===== src/rtl/ahb_arb_pkg.sv =====
// Shared types for the AHB burst arbiter: transfer/burst encodings, FSM states, beat lookup.
// The LOCK state exists only when AHB_ARB_LOCK_EN is defined.
package ahb_arb_pkg;

  typedef enum logic [1:0] {
    HT_IDLE   = 2'b00,
    HT_BUSY   = 2'b01,
    HT_NONSEQ = 2'b10,
    HT_SEQ    = 2'b11
  } htrans_t;

  typedef enum logic [2:0] {
    HB_SINGLE = 3'b000,
    HB_INCR   = 3'b001,
    HB_WRAP4  = 3'b010,
    HB_INCR4  = 3'b011,
    HB_WRAP8  = 3'b100,
    HB_INCR8  = 3'b101,
    HB_WRAP16 = 3'b110,
    HB_INCR16 = 3'b111
  } hburst_t;

`ifdef AHB_ARB_LOCK_EN
  typedef enum logic [1:0] {ST_PARK, ST_OWN, ST_BURST, ST_LOCK} arb_state_t;
`else
  typedef enum logic [1:0] {ST_PARK, ST_OWN, ST_BURST} arb_state_t;
`endif

  localparam int CNT_W = 4;

  // Remaining beats after the first one; undefined-length bursts count as single.
  function automatic logic [CNT_W-1:0] burst_beats(input hburst_t b);
    case (b)
      HB_WRAP4,  HB_INCR4:  burst_beats = 4'd3;
      HB_WRAP8,  HB_INCR8:  burst_beats = 4'd7;
      HB_WRAP16, HB_INCR16: burst_beats = 4'd15;
      default:              burst_beats = 4'd0;
    endcase
  endfunction

endpackage


===== src/rtl/ahb_burst_arbiter_rr.sv =====
// Round-robin picker: first requester found after the pointer position, wrapping around.
// Produces a one-hot winner plus a valid flag when any request is present.
module ahb_rr_picker #(
  parameter int N  = 4,
  parameter int IW = $clog2(N)
) (
  input  logic [N-1:0]  req_i,
  input  logic [IW-1:0] ptr_i,
  output logic [N-1:0]  gnt_o,
  output logic          vld_o
);

  logic [IW-1:0] idx;

  always_comb begin
    gnt_o = '0;
    vld_o = 1'b0;
    idx   = '0;
    // Search starts one past the pointer so the last owner is considered last.
    for (int i = 1; i <= N; i++) begin
      idx = IW'((int'(ptr_i) + i) % N);
      if (!vld_o && req_i[idx]) begin
        gnt_o[idx] = 1'b1;
        vld_o      = 1'b1;
      end
    end
  end

endmodule


===== src/rtl/ahb_burst_arbiter.sv =====
// AHB bus arbiter with fixed-length burst protection and round-robin fairness.
// Define AHB_ARB_LOCK_EN to honour m_hlock (LOCK state, s_hmastlock); otherwise locking is ignored.
module ahb_burst_arbiter
  import ahb_arb_pkg::*;
#(
  parameter int NUM_MASTERS    = 4,
  parameter int DEFAULT_MASTER = 0
) (
  input  logic                           hclk,
  input  logic                           hreset,
  input  logic [NUM_MASTERS-1:0]         m_busreq,
  input  logic [NUM_MASTERS-1:0]         m_hlock,
  input  logic [1:0]                     s_htrans,
  input  logic [2:0]                     s_hburst,
  input  logic                           s_hready,
  output logic [NUM_MASTERS-1:0]         hgrant,
  output logic [$clog2(NUM_MASTERS)-1:0] s_hmaster,
  output logic                           s_hmastlock
);

  localparam int IW = $clog2(NUM_MASTERS);
  localparam logic [NUM_MASTERS-1:0] DEF_OH  = {{(NUM_MASTERS-1){1'b0}}, 1'b1} << DEFAULT_MASTER;
  localparam logic [IW-1:0]          DEF_IDX = IW'(DEFAULT_MASTER);

  arb_state_t             state_q, state_d;
  logic [CNT_W-1:0]       cnt_q, cnt_d;
  logic [NUM_MASTERS-1:0] hgrant_q, hgrant_d;
  logic [IW-1:0]          hmaster_q, hmaster_d;
  logic                   mastlock_q, mastlock_d;

  logic [IW-1:0]          gidx;
  logic [NUM_MASTERS-1:0] win_oh;
  logic                   win_vld;
  logic                   arb_ok;
  logic                   lock_hold;
  htrans_t                ht;
  hburst_t                hb;

  assign ht = htrans_t'(s_htrans);
  assign hb = hburst_t'(s_hburst);

  // The address-phase owner doubles as the round-robin pointer.
  ahb_rr_picker #(.N(NUM_MASTERS), .IW(IW)) u_pick (
    .req_i (m_busreq),
    .ptr_i (hmaster_q),
    .gnt_o (win_oh),
    .vld_o (win_vld)
  );

  always_comb begin
    gidx = '0;
    for (int i = 0; i < NUM_MASTERS; i++)
      if (hgrant_q[i]) gidx = IW'(i);
  end

  always_comb begin
    cnt_d = cnt_q;
    if (s_hready) begin
      case (ht)
        HT_NONSEQ: cnt_d = burst_beats(hb);
        HT_SEQ:    cnt_d = (cnt_q != '0) ? cnt_q - CNT_W'(1) : '0;
        HT_IDLE:   cnt_d = '0;
        default:   cnt_d = cnt_q;
      endcase
    end
  end

`ifdef AHB_ARB_LOCK_EN
  assign lock_hold = (state_q == ST_LOCK) || m_hlock[gidx];
`else
  logic lock_unused;
  assign lock_unused = ^m_hlock;
  assign lock_hold   = 1'b0;
`endif

  always_comb begin
    // Re-arbitrate only once the previous count is drained and no new burst is starting.
    arb_ok     = (cnt_q == '0) && (cnt_d == '0) && !lock_hold;
    hgrant_d   = hgrant_q;
    hmaster_d  = hmaster_q;
    mastlock_d = mastlock_q;
    state_d    = state_q;
    if (arb_ok)
      hgrant_d = win_vld ? win_oh : DEF_OH;
    if (s_hready) begin
      hmaster_d = gidx;
`ifdef AHB_ARB_LOCK_EN
      mastlock_d = m_hlock[gidx];
`else
      mastlock_d = 1'b0;
`endif
      if (cnt_d != '0)
        state_d = ST_BURST;
      else if (arb_ok)
        state_d = win_vld ? ST_OWN : ST_PARK;
      else
        state_d = ST_OWN;
`ifdef AHB_ARB_LOCK_EN
      if (m_hlock[gidx] || ((state_q == ST_LOCK) && (cnt_q != '0)))
        state_d = ST_LOCK;
`endif
    end
  end

  always_ff @(posedge hclk or negedge hreset) begin
    if (!hreset) begin
      state_q    <= ST_PARK;
      cnt_q      <= '0;
      hgrant_q   <= DEF_OH;
      hmaster_q  <= DEF_IDX;
      mastlock_q <= 1'b0;
    end else begin
      state_q    <= state_d;
      cnt_q      <= cnt_d;
      hgrant_q   <= hgrant_d;
      hmaster_q  <= hmaster_d;
      mastlock_q <= mastlock_d;
    end
  end

  assign hgrant      = hgrant_q;
  assign s_hmaster   = hmaster_q;
  assign s_hmastlock = mastlock_q;

endmodule


===== config.mk =====
export PLATFORM = asap7
export DESIGN_NAME = ahb_burst_arbiter
export DESIGN_NICKNAME = d
export VERILOG_FILES = /design/src/rtl/ahb_arb_pkg.sv /design/src/rtl/ahb_burst_arbiter_rr.sv /design/src/rtl/ahb_burst_arbiter.sv
export SDC_FILE = /design/constraint.sdc
export NUM_CORES = 1
export LEC_CHECK = 0
export BUFFER_PORTS_ARGS = -buffer_cell BUFx2_ASAP7_75t_R
export CORE_ASPECT_RATIO = 1.2
export CORE_MARGIN = 1.5
export CORE_UTILIZATION = 45
export CORNER = TC
export CTS_CLUSTER_SIZE = 30
export DETAILED_ROUTE_END_ITERATION = 10
export PLACE_DENSITY_LB_ADDON = 0.05
export SETUP_SLACK_MARGIN = 30.0
export SLEW_MARGIN = 20
export SYNTH_ARGS = -nofsm -noshare
export SYNTH_HDL_FRONTEND = slang
export SYNTH_SLANG_ARGS = --single-unit

===== constraint.sdc =====
# times in ps, capacitances in fF
create_clock -name hclk -period 190 [get_ports hclk]
set_input_delay 19 -clock hclk [delete_from_list [all_inputs] [get_ports hclk]]
set_output_delay 19 -clock hclk [all_outputs]
set_load 5 [all_outputs]

==> results of run 1 <==
through the flow:
step	hold WS (ps)	total power, mW	setup TNS, ps	cells	instance area, um2
floorplan	-7.67	0.233	-26.7	86	10.3
global placement	22.6	0.291	-62.2	149	13.5
detailed placement	23.0	0.291	-66.8	149	13.5
CTS	1.73	0.377	-79.0	161	14.9
global route	1.69	0.390	-112	161	14.9
finish	3.01	0.375	-64.8	161	14.9
cell type report:
cell class                 instances  area, um2  area share
clock buffer                       3      0.219      0.0146
inverter                          16      0.816      0.0547
multi-input combinational         47       5.13       0.344
sequential                        10       3.79       0.254
tap                               36       1.05      0.0703
tie                               11      0.481      0.0322
timing repair buffer              38       3.44       0.230
power by group through the flow:
stage	combinational (mW)	clock (mW)	sequential, mW
2_1_floorplan	0.132	0	0.101
3_3_place_gp	0.187	0	0.104
3_5_place_dp	0.187	0	0.104
4_1_cts	0.239	0.0368	0.100
5_1_grt	0.249	0.0391	0.102
6_report	0.239	0.0362	0.100
registers in the layout, summed over array words and instances, names as in the netlist:
name	count
s_hmaster	2
hgrant	4
cnt_q	4
cell families after synthesis:
family          after synthesis  synth area share
compound gates               31             0.355
buf+inv                      18            0.0898
simple gates                 16             0.163
flops                        10             0.383
other cells                   2           0.00884
placed cells by master (no fill, tap or decap), types with 3 or more instances in the layout:
cell	instances
AND2x2	3
AND3x1	3
AO21x1	7
AO32x1	3
AOI21x1	5
BUFx2	15
BUFx3	21
BUFx6f	5
DFFASRHQNx1	10
INVx1	11
INVx2	3
OA211x2	4
OA21x2	3
OAI21x1	3
TIEHIx1	10
critical path, delay by kind of cell, from the launching register on:
kind,cells,cell delay (ps)
DFF,1,71
AOI/OAI and AO/OA,3,69
buffers and inverters,1,25
and+or+nand+nor,1,22
final timing paths:
check	to	slack, ps	cells after the start
min reg2reg	hgrant[1]	77	2
min in group asynchronous	cnt_q[2]	7	3
max reg2reg	cnt_q[2]	-15	5
max in group asynchronous	hgrant[0]	148	3
max	cnt_q[2]	-15	5
min	s_hmaster[1]	3	3
what timing repair did:
action | in CTS | in global routing
hold buffers | 2 | 0
pin swaps | 7 | 6
hold endpoints to repair | 10 | 0
setup endpoints to repair | 14 | 15
setup buffers | 7 | 0
resized for setup | 15 | 0
layer usage:
layer	global-route usage	vias up
M1	-	353
M2	0.0877	450
M3	0.0997	41
M4	0.0260	15
M5	0.0210	0
M6	0	0
M7	0	-
==> impl_metrics.yaml, run 1 <==
sta:
  setup_viol: 8
  final_max_slew_viol_count: 0
  relSlewSlack: 0.849
  clock_skew_ps: 2.21
  tightest_slew_ps: 48.2
  finalCriticalPeriod_ps: 205
  max_freq_ghz: 4.88
  rsz0062_at_grt: "yes"
  hold_violations: 0
  worst_slack_ps: -14.7
  fin_crit_sh: 1.08
synth:
  yosysTopAreaCellShare: 0.383
  syn_area_um2: 9.90
  avgSynthCellArea_um2: 0.129
  post-synth-top-count-cell: "INVx1"
  netlist_instances: 77
  yosys_warnings: 1
  ys_types: 26
  synth_area_leaders: "DFFASRHQNx1, INVx1, AO21x1"
  synthArstFlopShare: 1.00
  synth_common_cells: "INVx1, DFFASRHQNx1, AO21x1"
  ys_ff_latch: 10
  ys_seq_area_frac: 0.383
  yosysTopAreaCell: "DFFASRHQNx1"
  synth_ff_type: "DFFASRHQNx1"
setup_path:
  slowest_delay_ps: 71
  cp_cell_sequence: "NAND3x1, BUFx3, OA211x2, AOI21x1, AO32x1"
  cp.required_ps: 212
  path_class: "register to register"
  worst_path_max_delay_cell: "DFFASRHQNx1"
  setup.worst_path.start: "cnt_q[1]"
  r2r_start: "cnt_q[1]"
  crit_path_max_fanout: 4
  crit_path_end_kind: "register"
  cp-start-kind: "register"
  critPathArrivalTime_ps: 226
finish:
  final_util: 0.720
  final_nets: 143
  synthToLayoutAreaGrowth_pct: 50.8
  diodes: 0
  fillerInstances: 120
  drive_gt1_frac: 0.504
pwr:
  p_sw_mw: 0.148
  p_int_mw: 0.227
  combPwrFrac: 0.636
  power_frac_clock: 0.097
  power.density_nw_per_um2: 25100
  vdd_drop_max_mv: 12.7
  seq_power_share: 0.267
  switching_share: 0.395
  p_leak_nw: 10.8
place:
  post-dp-hpwl_um: 171
  port_buffers: 16
  dpl_worst_slack_ps: -14.3
  place.gp.congestion: 0.502
worst_hold_path:
  holdCritPathClass: "primary input to register"
  min_from: "s_hready"
run_status:
  violations: "negative setup slack"
  outcome: "finished, violations left"
floorplanning:
  rows: 18
  ios: 23
  die_x_um: 7.28
  dieArea_um2: 59.2
  die_h_um: 8.14
  core-area_um2: 20.7
  start_util: 0.477
global_routing:
  grt_pass1_wl_um: 360
  grt_max_degree: 11
  grt_usage: 0.0480
  grt_pass1_vias: 871
  grt_overflow_total: 0
routing:
  vias_per_cell: 5.34
  wl_um: 215
  wl_m2_um: 72
  top_layer_used: "M5"
  num_vias: 859
  drtIter0Drc: 10
  drc: 0
  wire_per_inst_um: 1.34
  dr_wl_m4_um: 18
  final_antenna_net_count: 0
  dr_wl_m3_um: 113
  drtPass1Iterations: 2
clocking:
  cts_max_path_buffers: 2
  cts_max_level: 1
  path_clk_slew_ps: 18
  clock-root-buffer: "BUFx2"
  insertion_delay_ps: 39
  cts_sinks: 10
  cts_tree: "built"
  cts_buffers: 3
flow_run:
  maxCapViolCount: 0
Power figures use the tool's default switching activity.
==> run 2: changes to the inputs <==
--- a/config.mk
+++ b/config.mk
@@ -14,6 +14,7 @@
 export DETAILED_ROUTE_END_ITERATION = 10
 export PLACE_DENSITY_LB_ADDON = 0.05
 export SETUP_SLACK_MARGIN = 30.0
+export SKIP_CTS_REPAIR_TIMING = 1
 export SLEW_MARGIN = 20
 export SYNTH_ARGS = -nofsm -noshare
 export SYNTH_HDL_FRONTEND = slang
==> impl_metrics.yaml, run 2 (synthesized netlist as in run 1, its figures left out) <==
run_status:
  outcome: "finished, violations left"
  violations: "negative setup slack"
floorplanning:
  start_util: 0.477
  die_x_um: 7.28
  core-area_um2: 20.7
  die_h_um: 8.14
  rows: 18
  ios: 23
  dieArea_um2: 59.2
finish:
  final_cells: 158
  final_util: 0.701
  drive_gt1_frac: 0.492
  seq_area_um2: 3.79
  fin_area_um2: 14.5
  diodes: 0
  synthToLayoutAreaGrowth_pct: 46.8
  final_common_cell: "BUFx3"
  final_nets: 140
  layout.cells.most_common_list: "BUFx3, BUFx2, INVx1"
  multiInputGateArea_um2: 5.13
  fillerInstances: 120
sta:
  setup_tns_ps: -73.1
  max_freq_ghz: 4.89
  relSlewSlack: 0.831
  setup_viol: 9
  tightest_slew_ps: 53.9
  hold_violations: 0
  finalCriticalPeriod_ps: 205
  fin_crit_sh: 1.08
  clock_skew_ps: 2.41
  rsz0062_at_grt: "yes"
  final_max_slew_viol_count: 0
  worst_slack_ps: -14.5
place:
  port_buffers: 16
  place_inst: 149
  place.gp.congestion: 0.502
  post-dp-hpwl_um: 171
  placed_area_um2: 13.5
  dpl_worst_slack_ps: -14.3
clocking:
  path_clk_slew_ps: 18
  cts_max_path_buffers: 2
  clock-root-buffer: "BUFx2"
  cts_sinks: 10
  cts_max_level: 1
  cts_buffers: 3
  insertion_delay_ps: 39
  cts_tree: "built"
routing:
  drtPass1Iterations: 2
  wire_per_inst_um: 1.28
  drc: 0
  wl_um: 203
  drtIter0Drc: 13
  vias_per_cell: 5.31
  num_vias: 839
  final_antenna_net_count: 0
worst_hold_path:
  holdCritPathClass: "primary input to register"
  min_from: "s_hready"
  hold_depth: 3
  min_to: "s_hmaster[1]"
global_routing:
  grt_pass1_vias: 804
  grt_pass1_wl_um: 332
  grt_overflow_total: 0
  grt_max_degree: 11
  grt_usage: 0.0448
setup_path:
  critPathArrivalTime_ps: 238
  crit_path_end_kind: "register"
  r2r_start: "cnt_q[1]"
  reg2reg_depth: 5
  crit_path_max_fanout: 4
  r2r_end: "cnt_q[2]"
  path_class: "register to register"
  setup.worst_path.start: "cnt_q[1]"
  cp.required_ps: 224
  r2r_setup_slack_ps: -15
  cp-start-kind: "register"
pwr:
  vdd_drop_max_mv: 10.8
  p_leak_nw: 10.3
  power.density_nw_per_um2: 24500
flow_run:
  maxCapViolCount: 0
## run 2: changes by cell type in the layout (fill, tap and decap cells not counted)
cell    before  now
BUFx3       21   20
INVx2        3    4
INVx3        1    0
BUFx6f       5    3
## run 2: final cells by class
class,count,share of cell area
clock buffers,3,0.0150
multi-input cells,47,0.353
inverters,16,0.0552
repair buffers,35,0.211
tie cells,11,0.0331
well taps,36,0.0722
flip-flops and latches,10,0.261
## run 2: worst max path at each step
stage | endpoint | slack (ps) | cells after the start
after CTS | cnt_q[2] | -15 | 5
after global routing | cnt_q[2] | -19 | 5
after global placement | cnt_q[2] | -13 | 5
after floorplan | hgrant[3] | -11 | 4
final | cnt_q[2] | -15 | 5
after detailed placement | cnt_q[2] | -14 | 5
## run 2: metal layers
| metal | global-route usage | wire length, um | vias up |
|---|---|---|---|
| M3 | 0.0878 | 107 | 37 |
| M5 | 0.0266 | 11 | 0 |
| M4 | 0.0231 | 16 | 15 |
| M7 | 0 | 0 | - |
| M2 | 0.0827 | 68 | 440 |
| M1 | - | - | 347 |
| M6 | 0 | 0 | 0 |
## run 2: power breakdown
group	internal (mW)	switching, mW	total, mW
Combinational	0.114	0.105	0.219
Sequential	0.0833	0.0174	0.101
Clock	0.0163	0.0197	0.0359
## run 2: worst max-delay path, cell delays in order, from the launching register on
cell	delay, ps
DFFASRHQNx1	72
NAND3x1	33
BUFx3	26
OA211x2	27
AOI21x1	9
AO32x1	32
## run 2: per-stage QoR
stage               hold slack (ps)  total power [mW]
finish                         3.13             0.356
global route                   1.69             0.370
CTS                           -24.6             0.327
detailed placement             23.0             0.291
global placement               22.6             0.291
floorplan                     -7.67             0.233
==> run 3: changes to the inputs <==
--- a/config.mk
+++ b/config.mk
@@ -5,6 +5,7 @@
 export SDC_FILE = /design/constraint.sdc
 export NUM_CORES = 1
 export LEC_CHECK = 0
+export ABC_AREA = 1
 export BUFFER_PORTS_ARGS = -buffer_cell BUFx2_ASAP7_75t_R
 export CORE_ASPECT_RATIO = 1.2
 export CORE_MARGIN = 1.5
==> impl_metrics.yaml, run 3 <==
finish:
  fillerInstances: 213
  layout.cells.most_common_list: "BUFx3, NOR2x1, BUFx2"
  final_common_cell: "BUFx3"
  synthToLayoutAreaGrowth_pct: 44.3
  final_nets: 207
  drive_gt1_frac: 0.455
  diodes: 0
  final_util: 0.669
setup_path:
  cpMostUsedCell: "NAND2x2"
  crit_path_max_fanout: 6
  critPathArrivalTime_ps: 282
  slowest_delay_ps: 62
  r2r_setup_slack_ps: -72
  r2r_start: "s_hmaster[0]"
  reg2reg_depth: 8
  path_class: "register to register"
  r2r_end: "hgrant[1]"
  crit_family: "simple AND/OR/NAND/NOR gates"
  cp.required_ps: 210
  crit_path_end_kind: "register"
  cp_cell_sequence: "BUFx3, XOR2x2, OAI21x1, NAND2x2, NAND2x2, NOR3x1, NOR2x1, AOI21x1"
  cp_num_buf_inv: 1
  worst_path_max_delay_cell: "DFFASRHQNx1"
  cp-start-kind: "register"
pwr:
  p_total_mw: 0.733
  power.density_nw_per_um2: 33300
  vdd_drop_max_mv: 16.7
  p_leak_nw: 16.5
global_routing:
  grt_usage: 0.0513
  grt_pass1_wl_um: 523
  grt_max_degree: 11
  grt_pass1_vias: 1254
  grt_overflow_total: 0
sta:
  relSlewSlack: 0.771
  fin_crit_sh: 1.38
  tightest_slew_ps: 73.2
  setup_viol: 9
  hold_violations: 0
  final_max_slew_viol_count: 0
  max_freq_ghz: 3.82
  clock_skew_ps: 2.41
  worst_slack_ps: -71.8
  finalCriticalPeriod_ps: 262
  rsz0062_at_grt: "yes"
floorplanning:
  die_h_um: 9.37
  die_x_um: 8.31
  ios: 23
  core-area_um2: 32.9
  dieArea_um2: 77.9
  rows: 23
  start_util: 0.463
clocking:
  cts_sinks: 10
  cts_tree: "built"
  cts_max_level: 1
  cts_max_path_buffers: 2
  path_clk_slew_ps: 18
  clock-root-buffer: "BUFx2"
  insertion_delay_ps: 38
  cts_buffers: 3
synth:
  ys_seq_area_frac: 0.249
  avgSynthCellArea_um2: 0.124
  synth_compound_area_frac: 0.213
  post-synth-top-count-cell: "NOR2x1"
  netlist_instances: 123
  yosysTopAreaCell: "DFFASRHQNx1"
  synth_area_leaders: "DFFASRHQNx1, NOR2x1, NAND3x1"
  syn_area_um2: 15.2
  synth_comb_area_leader: "simple AND/OR/NAND/NOR gates"
  synth-adder-area-share: 0
  synth_ff_type: "DFFASRHQNx1"
  ys_ff_latch: 10
  ys_types: 29
  yosysTopAreaCellShare: 0.249
  synthArstFlopShare: 1.00
  synth-xor-area-share: 0.0220
  yosys_warnings: 1
  synth-simple-area-share: 0.413
  synth_common_cells: "NOR2x1, INVx1, DFFASRHQNx1"
routing:
  drtPass1Iterations: 2
  wire_per_inst_um: 1.35
  wl_m2_um: 105
  final_antenna_net_count: 0
  vias_per_cell: 5.13
  num_vias: 1206
  drc: 0
  wl_um: 318
  drtIter0Drc: 6
  dr_wl_m4_um: 18
  dr_wl_m3_um: 185
worst_hold_path:
  holdCritPathClass: "primary input to register"
  hold_depth: 2
  min_from: "s_hburst[1]"
  min_to: "cnt_q[3]"
run_status:
  outcome: "finished, violations left"
  violations: "negative setup slack"
place:
  port_buffers: 16
  place.gp.congestion: 0.504
  post-dp-hpwl_um: 276
flow_run:
  maxCapViolCount: 0
## run 3: changes by cell type in the layout (fill, tap and decap cells not counted), sizes merged, moves of 5 or more
cell	previous run	this run
BUF	38	60
NOR2	3	21
NAND2	3	13
NAND3	1	8
OAI21	3	9
AND2	3	8
## run 3: area by class of cell
cell class,count,area (um2),area share
Sequential cell,10,3.79,0.173
Tie cell,11,0.481,0.0219
Inverter,20,1.04,0.0471
Tap cell,46,1.34,0.0610
Clock buffer,3,0.219,0.00995
Multi-Input combinational cell,88,9.97,0.454
Timing Repair Buffer,57,5.13,0.234
## run 3: cells by family (layout without fill, tap and decap cells)
logic type,after synthesis,in the layout
buffers and inverters,23,80
other,2,11
flip-flops,10,10
AND/OR/NAND/NOR,58,58
AO/OA/AOI/OAI,28,28
XOR/XNOR,2,2
## run 3: worst max-delay path by stage
stage / slack, ps / end / depth (start not counted) / from
6_report: -72 / hgrant[1] / 8 / s_hmaster[0]
5_1_grt: -80 / hgrant[3] / 8 / s_hmaster[0]
3_5_place_dp: -76 / hgrant[3] / 8 / s_hmaster[0]
4_1_cts: -74 / hgrant[3] / 8 / s_hmaster[0]
3_3_place_gp: -70 / hgrant[3] / 8 / s_hmaster[0]
2_1_floorplan: -77 / hgrant[1] / 7 / s_hmaster[0]
## run 3: worst register-to-register path, stage delays in order (launching register included)
cell and delay (ps):
DFFASRHQNx1 62, BUFx3 28, XOR2x2 40, OAI21x1 17, NAND2x2 27, NAND2x2 23
NOR3x1 16, NOR2x1 16, AOI21x1 14
## run 3: routing by layer
layer  GRT usage  up-vias  part of all wire
M2        0.0875      648              0.33
M5        0.0154        0             0.028
M7             0        -                 0
M4        0.0155       14             0.057
M6             0        0                 0
M3         0.126       31              0.58
M1             -      513                 -
## run 3: metrics by stage
step | setup TNS [ps] | hold slack (ps) | instances | cell area (um2) | setup slack (ps)
final | -361 | 5.06 | 235 | 22.0 | -71.8
after global routing | -422 | 4.29 | 235 | 22.0 | -79.7
after CTS | -399 | -24.0 | 222 | 20.5 | -74.1
after detailed placement | -332 | 22.7 | 219 | 20.3 | -75.6
after global placement | -313 | 22.2 | 219 | 20.3 | -70.0
after floorplan | -350 | -7.67 | 132 | 15.7 | -76.7
## run 3: where the power goes
group          internal, mW  switching (mW)
Clock                0.0162          0.0189
Combinational         0.260           0.332
Sequential           0.0898          0.0159
